## config.mk

```make
export PLATFORM = asap7
export DESIGN_NAME = clk_div_prog
export DESIGN_NICKNAME = d
export VERILOG_FILES = /design/src/rtl/clk_div_pkg.sv /design/src/rtl/clk_div_core.sv /design/src/rtl/clk_div_prog.sv
export SDC_FILE = /design/constraint.sdc
export NUM_CORES = 1
export LEC_CHECK = 0
export BUFFER_PORTS_ARGS = -buffer_cell BUFx2_ASAP7_75t_R
export CAP_MARGIN = 10
export CORE_ASPECT_RATIO = 1.1
export CORE_UTILIZATION = 55
export CORNER = BC
export DETAILED_ROUTE_END_ITERATION = 7
export GPL_TIMING_DRIVEN = 1
export HOLD_SLACK_MARGIN = 8.0
export PLACE_DENSITY = 0.76
export SETUP_SLACK_MARGIN = 30.0
export SLEW_MARGIN = 5
export SYNTH_ARGS = -nofsm -noshare
export SYNTH_HDL_FRONTEND = slang
export SYNTH_HIERARCHICAL = 1
export SYNTH_MINIMUM_KEEP_SIZE = 0
export SYNTH_SLANG_ARGS = --single-unit
```

## constraint.sdc

```tcl
# times in ps, capacitances in fF
create_clock -name clk -period 800 [get_ports clk]
set_clock_uncertainty 20 [all_clocks]
set_input_delay 0 -clock clk [delete_from_list [all_inputs] [get_ports clk]]
set_output_delay 0 -clock clk [all_outputs]
set_load 10 [all_outputs]
```

## src/rtl/clk_div_pkg.sv

```systemverilog
// Shared definitions for the programmable clock divider.
package clk_div_pkg;

  localparam int unsigned DIV_MIN = 2;

  typedef enum logic {
    ST_IDLE,
    ST_RUN
  } div_state_e;

  // Whole clk cycles the posedge duty flop stays high; odd N gets its extra half cycle from the negedge flop.
  function automatic int unsigned high_count(input int unsigned n);
    return n >> 1;
  endfunction

endpackage

```

## src/rtl/clk_div_core.sv

```systemverilog
// Period counter and 50%-duty output formation for an active divisor n.
module clk_div_core
  import clk_div_pkg::*;
#(
  parameter int unsigned CNT_W = 8
) (
  input  logic             clk,
  input  logic             rst_n,
  input  logic             run,
  input  logic             start,
  input  logic [CNT_W-1:0] n,
  output logic             boundary,
  output logic             clk_out
);

  logic [CNT_W-1:0] cnt;
  logic [CNT_W-1:0] cnt_inc;
  logic [CNT_W-1:0] half;
  logic             pos_q;
  logic             neg_q;

  assign cnt_inc  = cnt + CNT_W'(1);
  assign half     = CNT_W'(high_count(32'(n)));
  assign boundary = !run || (cnt == n - CNT_W'(1));

  always_ff @(posedge clk or negedge rst_n) begin
    if (!rst_n) begin
      cnt   <= '0;
      pos_q <= 1'b0;
    end else if (start) begin
      cnt   <= '0;
      pos_q <= 1'b1;
    end else if (!boundary) begin
      cnt   <= cnt_inc;
      pos_q <= (cnt_inc < half);
    end else begin
      cnt   <= '0;
      pos_q <= 1'b0;
    end
  end

  // Half-cycle extension of the high phase, only for odd divisors.
  always_ff @(negedge clk or negedge rst_n) begin
    if (!rst_n) neg_q <= 1'b0;
    else        neg_q <= pos_q & n[0];
  end

  assign clk_out = pos_q | neg_q;

endmodule

```

## src/rtl/clk_div_prog.sv

```systemverilog
// Runtime-programmable 50%-duty divider: load handshake, error pulse and enable/idle control.
module clk_div_prog
  import clk_div_pkg::*;
#(
  parameter int unsigned CNT_W   = 8,
  parameter int unsigned DIV_RST = 3
) (
  input  logic             clk,
  input  logic             rst_n,
  input  logic             en,
  input  logic [CNT_W-1:0] div_i,
  input  logic             div_load,
  output logic             div_busy,
  output logic             div_err,
  output logic             clk_out,
  output logic             tick
);

  div_state_e       state;
  div_state_e       state_nxt;
  logic [CNT_W-1:0] n_act;
  logic [CNT_W-1:0] n_pend;
  logic             boundary;
  logic             start;
  logic             load_ok;
  logic             load_bad;

  assign start    = boundary && en;
  assign load_bad = div_load && (div_i < CNT_W'(DIV_MIN));
  assign load_ok  = div_load && !load_bad;

  always_comb begin
    state_nxt = state;
    if (start)         state_nxt = ST_RUN;
    else if (boundary) state_nxt = ST_IDLE;
  end

  always_ff @(posedge clk or negedge rst_n) begin
    if (!rst_n) state <= ST_IDLE;
    else        state <= state_nxt;
  end

  // A load in the same cycle as a start lands in pending and waits for the following boundary.
  always_ff @(posedge clk or negedge rst_n) begin
    if (!rst_n) begin
      n_act    <= CNT_W'(DIV_RST);
      n_pend   <= CNT_W'(DIV_RST);
      div_busy <= 1'b0;
      div_err  <= 1'b0;
      tick     <= 1'b0;
    end else begin
      if (start && div_busy) n_act <= n_pend;
      if (load_ok)           n_pend <= div_i;
      if (load_ok)           div_busy <= 1'b1;
      else if (start)        div_busy <= 1'b0;
      div_err <= load_bad;
      tick    <= start;
    end
  end

  clk_div_core #(
    .CNT_W(CNT_W)
  ) u_core (
    .clk     (clk),
    .rst_n   (rst_n),
    .run     (state == ST_RUN),
    .start   (start),
    .n       (n_act),
    .boundary(boundary),
    .clk_out (clk_out)
  );

endmodule

```

==> run_results.csv, run 1 <==
group,metric,value,unit
timing,report.final.slew_viol_count,0,
pwr,power_density,3020,nW/µm²
placement,dpl.hpwl,316,µm
global_routing,m2_usage,14.1,%
pwr,p_int,73.1,µW
floorplanning,die-area,79.8,µm²
pwr,p_leak,18.5,nW
placement,pre_cts_ws,285,ps
clocking,h-tree-depth,2,
clocking,cts_tree,"done",
worst_setup_path,path_cells,"NAND2x1, BUFx2",
floorplanning,die_y,9.27,µm
timing,hold_ws,10.9,ps
routing,wire_per_inst,1.52,µm
clocking,cts_buffers,5,
clocking,cts_sinks,30,
worst_setup_path,max_stage_delay,40,ps
pwr,irDropWorstVdd,0.770,mV
layout,final_area,34.1,µm²
pwr,clkPwrFrac,42.2,%
clocking,cts.root.buffer_cell,"BUFx2",
timing,tightest_slew,108,ps
timing,timing.final.hold_violations,0,
layout,syn_to_final_growth,29.0,%
synthesis,synth_area,26.4,µm²
pwr,p_sw,29.6,µW
layout,nets,288,
clocking,cts.clk_slew.worst_paths,23,ps
routing,final_antenna_net_count,0,
routing,drc,0,
pwr,p_seq_share,44.2,%
pwr,share_comb_of_total_power,13.7,%
placement,dpl-instance-area,29.3,µm²
pwr,p_sw_share,28.8,%
global_routing,grtUsagem3,19.9,%
clocking,clock_latency,37,ps
routing,route.m4.wl,39,µm
worst_setup_path,crit_required,780,ps
layout,biggestRegsByFlops,"n_act: 8 flops, n_pend: 8 flops, u_core/cnt: 8 flops",
floorplanning,core-area,45.9,µm²
worst_setup_path,cp-start-kind,"flop",
synthesis,ys_seq_elements,30,
synthesis,avgSynthCellArea,0.147,µm²
worst_setup_path,critPathCaptureType,"primary output",
floorplanning,io_pins,16,
placement,gp_congestion,0.518,
routing,wl_m2,156,µm
timing,fin_setup_tns,0,ps
worst_setup_path,crit_type,"flop to primary output",
timing,rsz0062_at_grt,"no",
placement,port_buffers,15,
floorplanning,rows,26,
routing,drt_first_pass_iters,3,
routing,wl,501,µm
outcome,status,"completed",
min_path,min_path_type,"primary input to flop",
global_routing,grt_busiest_layer,"M3",
routing,vias_per_cell,5.98,
layout,n_antenna_cell,0,
synthesis,ys_warn_count,33,
layout,drive_above_1_share,43.0,%
worst_setup_path,critPathSlowestCell,"DFFASRHQNx1",
floorplanning,start_util,57.6,%
global_routing,grt_pass1_vias,1843,
timing,slew_headroom,66.2,%
global_routing,gr-total-overflow,0,
flow_run,drv_cap,0,
routing,wl_m3,291,µm
routing,vias,1967,
routing,drt_iter0_markers,27,
global_routing,grt_usage,8.22,%
synthesis,seq_area_frac_synth,43.1,%
timing,setup_slack,256,ps
global_routing,m4_usage,2.84,%
worst_setup_path,crit_arrival,524,ps
synthesis,syn-instance-count,180,
clocking,clockBufferDepth,2,
global_routing,grt_pass1_wl,827,µm
global_routing,grt_start_max_net_pins,30,
timing,setup_viol,0,
synthesis,ys_types,35,
floorplanning,dieWidth,8.61,µm
worst_setup_path,cp_max_fo,1,
==> metal layers <==
layer / part of all wire (%) / up-vias
M7: 0 / -
M6: 0 / 0
M5: 2.8 / 0
M4: 7.8 / 19
M3: 58 / 113
M2: 31 / 1085
M1: - / 750
==> power by group through the flow <==
stage          clock, mW  sequential, mW  combinational (mW)
3_5_place_dp    0.000684          0.0467             0.00725
3_3_place_gp    0.000684          0.0467             0.00715
5_1_grt           0.0450          0.0455              0.0147
6_report          0.0433          0.0454              0.0140
4_1_cts           0.0434          0.0454              0.0134
2_1_floorplan   0.000684          0.0465             0.00452
==> what timing repair did <==
item	in CTS	in global routing
hold buffers	54	0
hold endpoints to repair	51	0
setup buffers	0	0
gates resized for setup	0	0
==> worst paths after layout <==
path,from,slack (ps),cells past startpoint,end
worst max-delay path,u_core/neg_q,256,2,clk_out
worst min-delay path,en,11,6,n_act[2]
worst max register to register,n_act[0],285,3,u_core/neg_q
worst min register to register,state,18,1,state
max in group asynchronous,rst_n,385,4,u_core/neg_q
min in group asynchronous,rst_n,11,6,u_core/cnt[5]
==> metrics by stage <==
stage | instances | power (mW) | utilization [%]
after global placement | 267 | 0.0545 | 63.9
after global routing | 329 | 0.105 | 74.3
final | 329 | 0.103 | 74.3
after CTS | 329 | 0.102 | 74.3
after floorplan | 208 | 0.0517 | -
after detailed placement | 267 | 0.0546 | 63.9
==> cell families after synthesis <==
family	share of synthesized area (%)
adders and majority gates	0.994
AOI/OAI and AO/OA	21.3
and+or+nand+nor	16.2
DFF	43.1
other	0.331
buffers and inverters	8.89
xor gates and xnor gates	9.22
==> synth_stat cells <==
cell type / number / area, µm²
OAI22x1: 7 / 1.02
BUFx4f: 1 / 0.117
AND2x2: 3 / 0.262
TIEHIx1: 2 / 0.0875
AO22x1: 2 / 0.262
OA211x2: 1 / 0.117
INVx1: 31 / 1.36
OAI21x1: 2 / 0.233
XNOR2x2: 10 / 1.60
INVx2: 1 / 0.0583
BUFx3: 1 / 0.0875
AOI21x1: 9 / 1.05
NOR3x1: 2 / 0.321
OR3x1: 10 / 0.875
AO221x1: 2 / 0.292
NOR2x1: 13 / 1.14
OR3x2: 2 / 0.204
OA21x2: 12 / 1.22
XNOR2x1: 2 / 0.350
OR4x1: 4 / 0.408
NAND2x1: 5 / 0.437
NAND3x1: 1 / 0.160
OA222x2: 1 / 0.175
DFFASRHQNx1: 30 / 11.4
AO21x2: 1 / 0.102
AO21x1: 6 / 0.525
XOR2x2: 3 / 0.481
AO31x2: 2 / 0.467
BUFx2: 2 / 0.146
OR2x2: 3 / 0.262
OR4x2: 1 / 0.117
BUFx6f: 4 / 0.583
MAJx2: 2 / 0.262
AND4x1: 1 / 0.102
AOI22x1: 1 / 0.146
==> cells in the final DEF (no fill, tap or decap), types with 3 or more instances in the layout <==
master	n
BUFx2	74
INVx1	31
DFFASRHQNx1	30
TIEHIx1	30
NOR2x1	13
OA21x2	12
OR3x1	10
XNOR2x2	10
AOI21x1	9
OAI22x1	7
AO21x1	6
NAND2x1	5
OR4x1	4
XOR2x2	3
AND2x2	3
OR2x2	3
==> cell type report <==
class	count	area, µm²
fill	233	11.8
tie	30	1.31
clock inverter	2	0.117
sequential	30	11.4
multi-input combinational	108	12.6
inverter	31	1.37
tap	52	1.52
clock buffer	7	0.744
timing repair buffer	69	5.03
==> critical path: cells and delay by family (launching register included) <==
| family | cells | cell delay, ps |
|---|---|---|
| buffers and inverters | 1 | 27 |
| DFF | 1 | 40 |
| and+or+nand+nor | 1 | 11 |
Note: power is estimated with default switching activity, not from simulation.
==> run 2, diff against run 1 <==
--- a/config.mk
+++ b/config.mk
@@ -5,6 +5,7 @@
 export SDC_FILE = /design/constraint.sdc
 export NUM_CORES = 1
 export LEC_CHECK = 0
+export ABC_AREA = 1
 export BUFFER_PORTS_ARGS = -buffer_cell BUFx2_ASAP7_75t_R
 export CAP_MARGIN = 10
 export CORE_ASPECT_RATIO = 1.1
==> constraint.sdc (replaced) <==
# times in ps, capacitances in fF
create_clock -name clk -period 510 [get_ports clk]
set_clock_uncertainty 20 [all_clocks]
set_input_delay 0 -clock clk [delete_from_list [all_inputs] [get_ports clk]]
set_output_delay 0 -clock clk [all_outputs]
set_load 10 [all_outputs]
==> run 2 against run 1 <==
Against the previous run: final area up 11%; critical path type unchanged; worst setup slack worse by 150 ps; final cell count up 16%; synthesized cell count up 23%; critical endpoint unchanged; clock-buffer cell count down 1; register-to-register slack worse by 140 ps; non-clock buffer count up 4.
==> run_results.csv, run 2 <==
group,metric,value,unit
clocking,cts_resized,0,
worst_setup_path,r2r-start,"n_act[0]",
synthesis,ys_seq_elements,30,
timing,setup_slack,110,ps
routing,vias,2032,
synthesis,synth-simple-area-share,33.3,%
floorplanning,dieWidth,8.98,µm
layout,nets,336,
synthesis,synth_area_leaders,"DFFASRHQNx1 39%, NAND2x1 11%, NOR2x1 8.9%, OAI21x1 6.3%, INVx1 5.9%",
worst_setup_path,crit_arrival,380,ps
global_routing,gr-total-overflow,0,
synthesis,synth_area,29.5,µm²
worst_setup_path,worst-path-buf-inv,1,
pwr,power_density,11900,nW/µm²
timing,hold_ws,11.6,ps
flow_run,drv_cap,0,
worst_setup_path,cp-start-kind,"flop",
worst_setup_path,r2r_cells,3,
worst_setup_path,path_cells,"NAND2x1, BUFx2",
layout,final_cell_mix,"78 x BUFx2, 40 x INVx1, 38 x NAND2x1",
global_routing,grt_pass1_vias,1990,
layout,n_antenna_cell,0,
clocking,cts_buffers,5,
synthesis,synthTopCellsByCount,"40 x INVx1, 38 x NAND2x1, 30 x DFFASRHQNx1, 30 x NOR2x1, 16 x OAI21x1",
floorplanning,die_y,9.68,µm
worst_setup_path,crit_start,"u_core/neg_q",
floorplanning,start_util,56.4,%
timing,fin_setup_tns,0,ps
routing,wire_per_inst,1.29,µm
placement,pre_cts_ws,144,ps
global_routing,m4_usage,1.74,%
synthesis,yosysMostFrequentCell,"INVx1",
worst_setup_path,critPathCaptureType,"primary output",
synthesis,synth_compound_area_share,14.4,%
global_routing,grt_start_max_net_pins,30,
floorplanning,die-area,86.9,µm²
worst_setup_path,endpoint,"clk_out",
clocking,cts_sinks,30,
global_routing,grt_pass1_wl,858,µm
worst_setup_path,crit_cells,2,
global_routing,grt_usage,7.93,%
clocking,clock_latency,38,ps
routing,route.m4.wl,26,µm
timing,slew_headroom,65.7,%
worst_setup_path,r2r_slack,143,ps
global_routing,grt_busiest_layer,"M3",
worst_setup_path,cp_max_fo,1,
routing,drt_iter0_markers,7,
clocking,cts_tree,"done",
synthesis,ys_warn_count,33,
synthesis,seq_area_frac_synth,38.6,%
worst_setup_path,crit_family,"flip-flops",
floorplanning,core-area,52.3,µm²
worst_setup_path,r2r_end,"u_core/neg_q",
timing,tightest_slew,110,ps
layout,multi_input_area,15.3,µm²
clocking,cts.root.buffer_cell,"BUFx2",
clocking,postCtsSetupBuffers,0,
placement,dpl.hpwl,318,µm
layout,regArea,11.4,µm²
synthesis,syn-instance-count,222,
floorplanning,rows,28,
layout,biggestRegsByFlops,"n_act: 8 flops, n_pend: 8 flops, u_core/cnt: 8 flops",
clocking,h-tree-depth,2,
synthesis,avgSynthCellArea,0.133,µm²
routing,drc,0,
pwr,p_leak,17.9,nW
layout,nFillCells,261,
layout,layout_commonest_cell,"BUFx2",
min_path,min_path_type,"primary input to flop",
synthesis,synth_xor_area_share,4.35,%
outcome,status,"completed",
placement,gp_congestion,0.514,
global_routing,grtUsagem3,17.3,%
routing,vias_per_cell,5.33,
global_routing,m2_usage,16.9,%
routing,wl,490,µm
worst_setup_path,crit_type,"flop to primary output",
clocking,clockBufferDepth,2,
floorplanning,io_pins,16,
synthesis,ys_types,26,
timing,rsz0062_at_grt,"no",
routing,wl_m3,267,µm
pwr,irDropWorstVdd,2.15,mV
synthesis,async_flop_share,100,%
timing,timing.final.hold_violations,0,
synthesis,synth_comb_area_leader,"simple AND/OR/NAND/NOR gates",
synthesis,synth_fa_ha_area_share,0,%
layout,syn_to_final_growth,27.7,%
worst_setup_path,critPathSlowestCell,"DFFASRHQNx1",
timing,report.final.slew_viol_count,0,
placement,port_buffers,15,
layout,drive_above_1_share,31.4,%
worst_setup_path,max_stage_delay,41,ps
routing,final_antenna_net_count,0,
timing,setup_viol,0,
synthesis,synth_top_area_cell,"DFFASRHQNx1",
routing,drt_first_pass_iters,4,
synthesis,yosysTopAreaCellShare,38.6,%
synthesis,synth_flop_cell,"DFFASRHQNx1",
routing,wl_m2,185,µm
clocking,cts.clk_slew.worst_paths,25,ps
worst_setup_path,crit_required,490,ps
-- run 2: cell count changes after synthesis, sizes merged, moves of 10 or more --
cell,previous run,this run
NAND2,5,41
NOR2,13,33
OAI21,2,16
OR3,12,0
OA21,12,1
INV,32,42
-- run 2: worst min path at each step --
stage / end / slack, ps / startpoint / cells past startpoint
floorplan: n_act[0] / -46 / rst_n / 0
global placement: n_pend[0] / -5 / div_i[0] / 3
detailed placement: n_pend[0] / -5 / div_i[0] / 3
CTS: n_pend[0] / 10 / div_i[0] / 8
global route: n_pend[0] / 11 / div_i[0] / 8
finish: n_pend[0] / 12 / div_i[0] / 8
-- run 2: kinds of logic (layout without fill, tap and decap cells) --
kind of cell	Yosys count	in the layout
other	2	30
AOI/OAI and AO/OA	39	39
DFF	30	30
and+or+nand+nor	95	95
xor gates and xnor gates	8	8
buffers and inverters	48	123
-- run 2: repair_timing --
item,CTS,global route
endpoints found under the setup margin,0,0
hold buffers,58,0
endpoints found under the hold margin,58,0
-- run 2: routing by layer --
metal	share of wire [%]	vias up
M1	-	846
M3	54	78
M5	2.2	0
M4	5.3	10
M7	0	-
M2	38	1098
M6	0	0
-- run 2: per-stage QoR --
stage / power (mW) / instance area, µm² / cells / util (%)
floorplan: 0.363 / 30.7 / 250 / -
global placement: 0.372 / 32.6 / 315 / 62.5
detailed placement: 0.375 / 32.6 / 315 / 62.5
CTS: 0.450 / 37.7 / 381 / 72.1
global route: 0.466 / 37.7 / 381 / 72.1
finish: 0.449 / 37.7 / 381 / 72.1
-- run 2: layout make-up --
class                      count  share of cell area, %
multi-input combinational    142                   40.7
sequential                    30                   30.2
timing repair buffer          73                   14.1
inverter                      41                   4.92
tap                           56                   4.34
tie                           30                   3.48
clock buffer                   6                   1.59
clock inverter                 3                  0.619
-- run 2: worst reg2reg max path, stage delays in order (launching register included) --
cell         delay, ps
DFFASRHQNx1         42
INVx1               18
INVx1               14
NOR2x1               9
-- run 2: power breakdown --
group          total, mW  switching [mW]  leakage (nW)  internal (mW)
logic              0.265           0.166          14.0         0.0991
registers          0.118          0.0145          3.31          0.103
clock network     0.0659          0.0361         0.609         0.0298
==> run 3, diff against run 2 <==
==> constraint.sdc (replaced) <==
# times in ps, capacitances in fF
create_clock -name clk -period 390 [get_ports clk]
set_clock_uncertainty 20 [all_clocks]
set_input_delay 0 -clock clk [delete_from_list [all_inputs] [get_ports clk]]
set_output_delay 0 -clock clk [all_outputs]
set_load 10 [all_outputs]
==> run 3 against run 2 <==
Against the previous run: core utilization is 0.45 points higher; final area is 0.62% higher; combinational power is 32% higher; sequential power is 30% higher; critical path depth stayed put; die area stayed put; critical path type unchanged; global-route usage is 0.35 points lower; critical endpoint unchanged; clock power is 41% higher; via count is 0.74% lower.
==> run_results.csv, run 3 (same netlist as run 2, synthesis figures left out) <==
group,metric,value,unit
worst_setup_path,r2r_end,"u_core/neg_q",
layout,final_cell_mix,"79 x BUFx2, 40 x INVx1, 38 x NAND2x1",
floorplanning,rows,28,
worst_setup_path,r2r_cells,3,
routing,drt_iter0_markers,24,
pwr,share_comb_of_total_power,58.6,%
layout,biggestRegsByFlops,"n_act: 8 flops, n_pend: 8 flops, u_core/cnt: 8 flops",
pwr,clkPwrFrac,15.6,%
layout,nFillCells,262,
routing,drc,0,
routing,wl_m3,261,µm
worst_setup_path,critPathCaptureType,"primary output",
floorplanning,start_util,56.4,%
worst_setup_path,r2r-start,"n_act[0]",
clocking,cts.root.buffer_cell,"BUFx2",
placement,gp_congestion,0.523,
global_routing,grt_pass1_vias,1984,
timing,timing.final.hold_violations,0,
pwr,p_total,595,µW
global_routing,grt_start_max_net_pins,30,
timing,setup_slack,49.2,ps
clocking,h-tree-depth,2,
clocking,clockBufferDepth,2,
floorplanning,dieWidth,8.98,µm
placement,dpl-instance-area,32.7,µm²
layout,drive_above_1_share,31.8,%
global_routing,grt_usage,7.58,%
pwr,p_int,315,µW
routing,vias,2017,
worst_setup_path,cp_max_fo,1,
floorplanning,die_y,9.68,µm
floorplanning,die-area,86.9,µm²
clocking,clock_latency,38,ps
worst_setup_path,crit_required,370,ps
routing,drt_first_pass_iters,2,
pwr,p_leak,18.1,nW
floorplanning,core-area,52.3,µm²
layout,final_area,37.9,µm²
timing,tightest_slew,107,ps
worst_setup_path,cp-start-kind,"flop",
routing,wire_per_inst,1.23,µm
placement,dpl.hpwl,309,µm
pwr,p_seq_share,25.8,%
min_path,min_path_type,"primary input to asynchronous set/reset pin",
worst_setup_path,r2r_slack,86,ps
global_routing,gr-total-overflow,0,
timing,fin_setup_tns,0,ps
pwr,irDropWorstVdd,3.09,mV
routing,wl,472,µm
outcome,status,"completed",
pwr,p_sw_share,47.1,%
timing,setup_viol,0,
layout,layout_commonest_cell,"BUFx2",
global_routing,grt_pass1_wl,819,µm
pwr,power_density,15700,nW/µm²
timing,report.final.slew_viol_count,0,
timing,slew_headroom,66.5,%
pwr,p_sw,280,µW
routing,vias_per_cell,5.27,
timing,rsz0062_at_grt,"no",
layout,syn_to_final_growth,28.5,%
layout,n_antenna_cell,0,
layout,nets,338,
worst_setup_path,crit_type,"flop to primary output",
routing,route.m4.wl,28,µm
placement,pre_cts_ws,84.4,ps
routing,wl_m2,172,µm
flow_run,drv_cap,0,
routing,final_antenna_net_count,0,
clocking,cts_resized,0,
clocking,cts_buffers,5,
worst_setup_path,crit_arrival,321,ps
clocking,cts.clk_slew.worst_paths,25,ps
floorplanning,io_pins,16,
clocking,cts_tree,"done",
clocking,cts_sinks,30,
placement,port_buffers,15,
timing,hold_ws,9.94,ps
-- run 3: cell types whose count changed in the layout (fill, tap and decap cells not counted) --
cell,before,now
BUFx8,0,1
BUFx3,0,1
INVx5,1,0
BUFx2,78,79
-- run 3: worst max path at each step --
stage,startpoint,endpoint,slack [ps],cells past startpoint
after floorplan,n_act[0],u_core/neg_q,87,3
after global placement,n_act[0],u_core/neg_q,86,3
after detailed placement,n_act[0],u_core/neg_q,84,3
after CTS,u_core/neg_q,clk_out,49,2
after global routing,u_core/neg_q,clk_out,42,2
final,u_core/neg_q,clk_out,49,2
-- run 3: power groups by stage --
| stage | Clock, mW | Combinational (mW) | Sequential, mW |
|---|---|---|---|
| final | 0.0928 | 0.349 | 0.153 |
| after global routing | 0.0961 | 0.366 | 0.155 |
| after CTS | 0.0931 | 0.350 | 0.154 |
| after detailed placement | 0.00140 | 0.334 | 0.157 |
| after global placement | 0.00140 | 0.332 | 0.156 |
| after floorplan | 0.00140 | 0.318 | 0.155 |
-- run 3: area by class of cell --
type	count	area [µm²]	area share, %
clock inverters	2	0.131	0.346
multi-input cells	142	15.3	40.5
inverters	41	1.85	4.89
well taps	56	1.63	4.31
tie cells	30	1.31	3.46
clock buffers	7	0.773	2.04
repair buffers	75	5.48	14.5
flip-flops and latches	30	11.4	30.0
-- run 3: timing repair --
action	4_1_cts	5_1_grt
setup endpoints to repair	0	0
endpoints found under the hold margin	58	0
hold buffers	59	0
setup buffers	0	0
-- run 3: metal layers --
| layer | global-route usage (%) | up-vias | share of wire [%] |
|---|---|---|---|
| M1 | - | 850 | - |
| M2 | 14.6 | 1094 | 36 |
| M3 | 17.6 | 63 | 55 |
| M4 | 2.03 | 10 | 5.9 |
| M5 | 2.21 | 0 | 1.9 |
| M6 | 0 | 0 | 0 |
| M7 | 0 | - | 0 |
-- run 3: worst max-delay path: stages (launching register included) --
cell         delay (ps)
DFFASRHQNx1          41
NAND2x1              11
BUFx2                27
-- run 3: stage by stage --
stage	util (%)	cells
detailed placement	62.6	316
global route	72.5	383
global placement	62.6	316
floorplan	-	250
finish	72.5	383
CTS	72.5	383
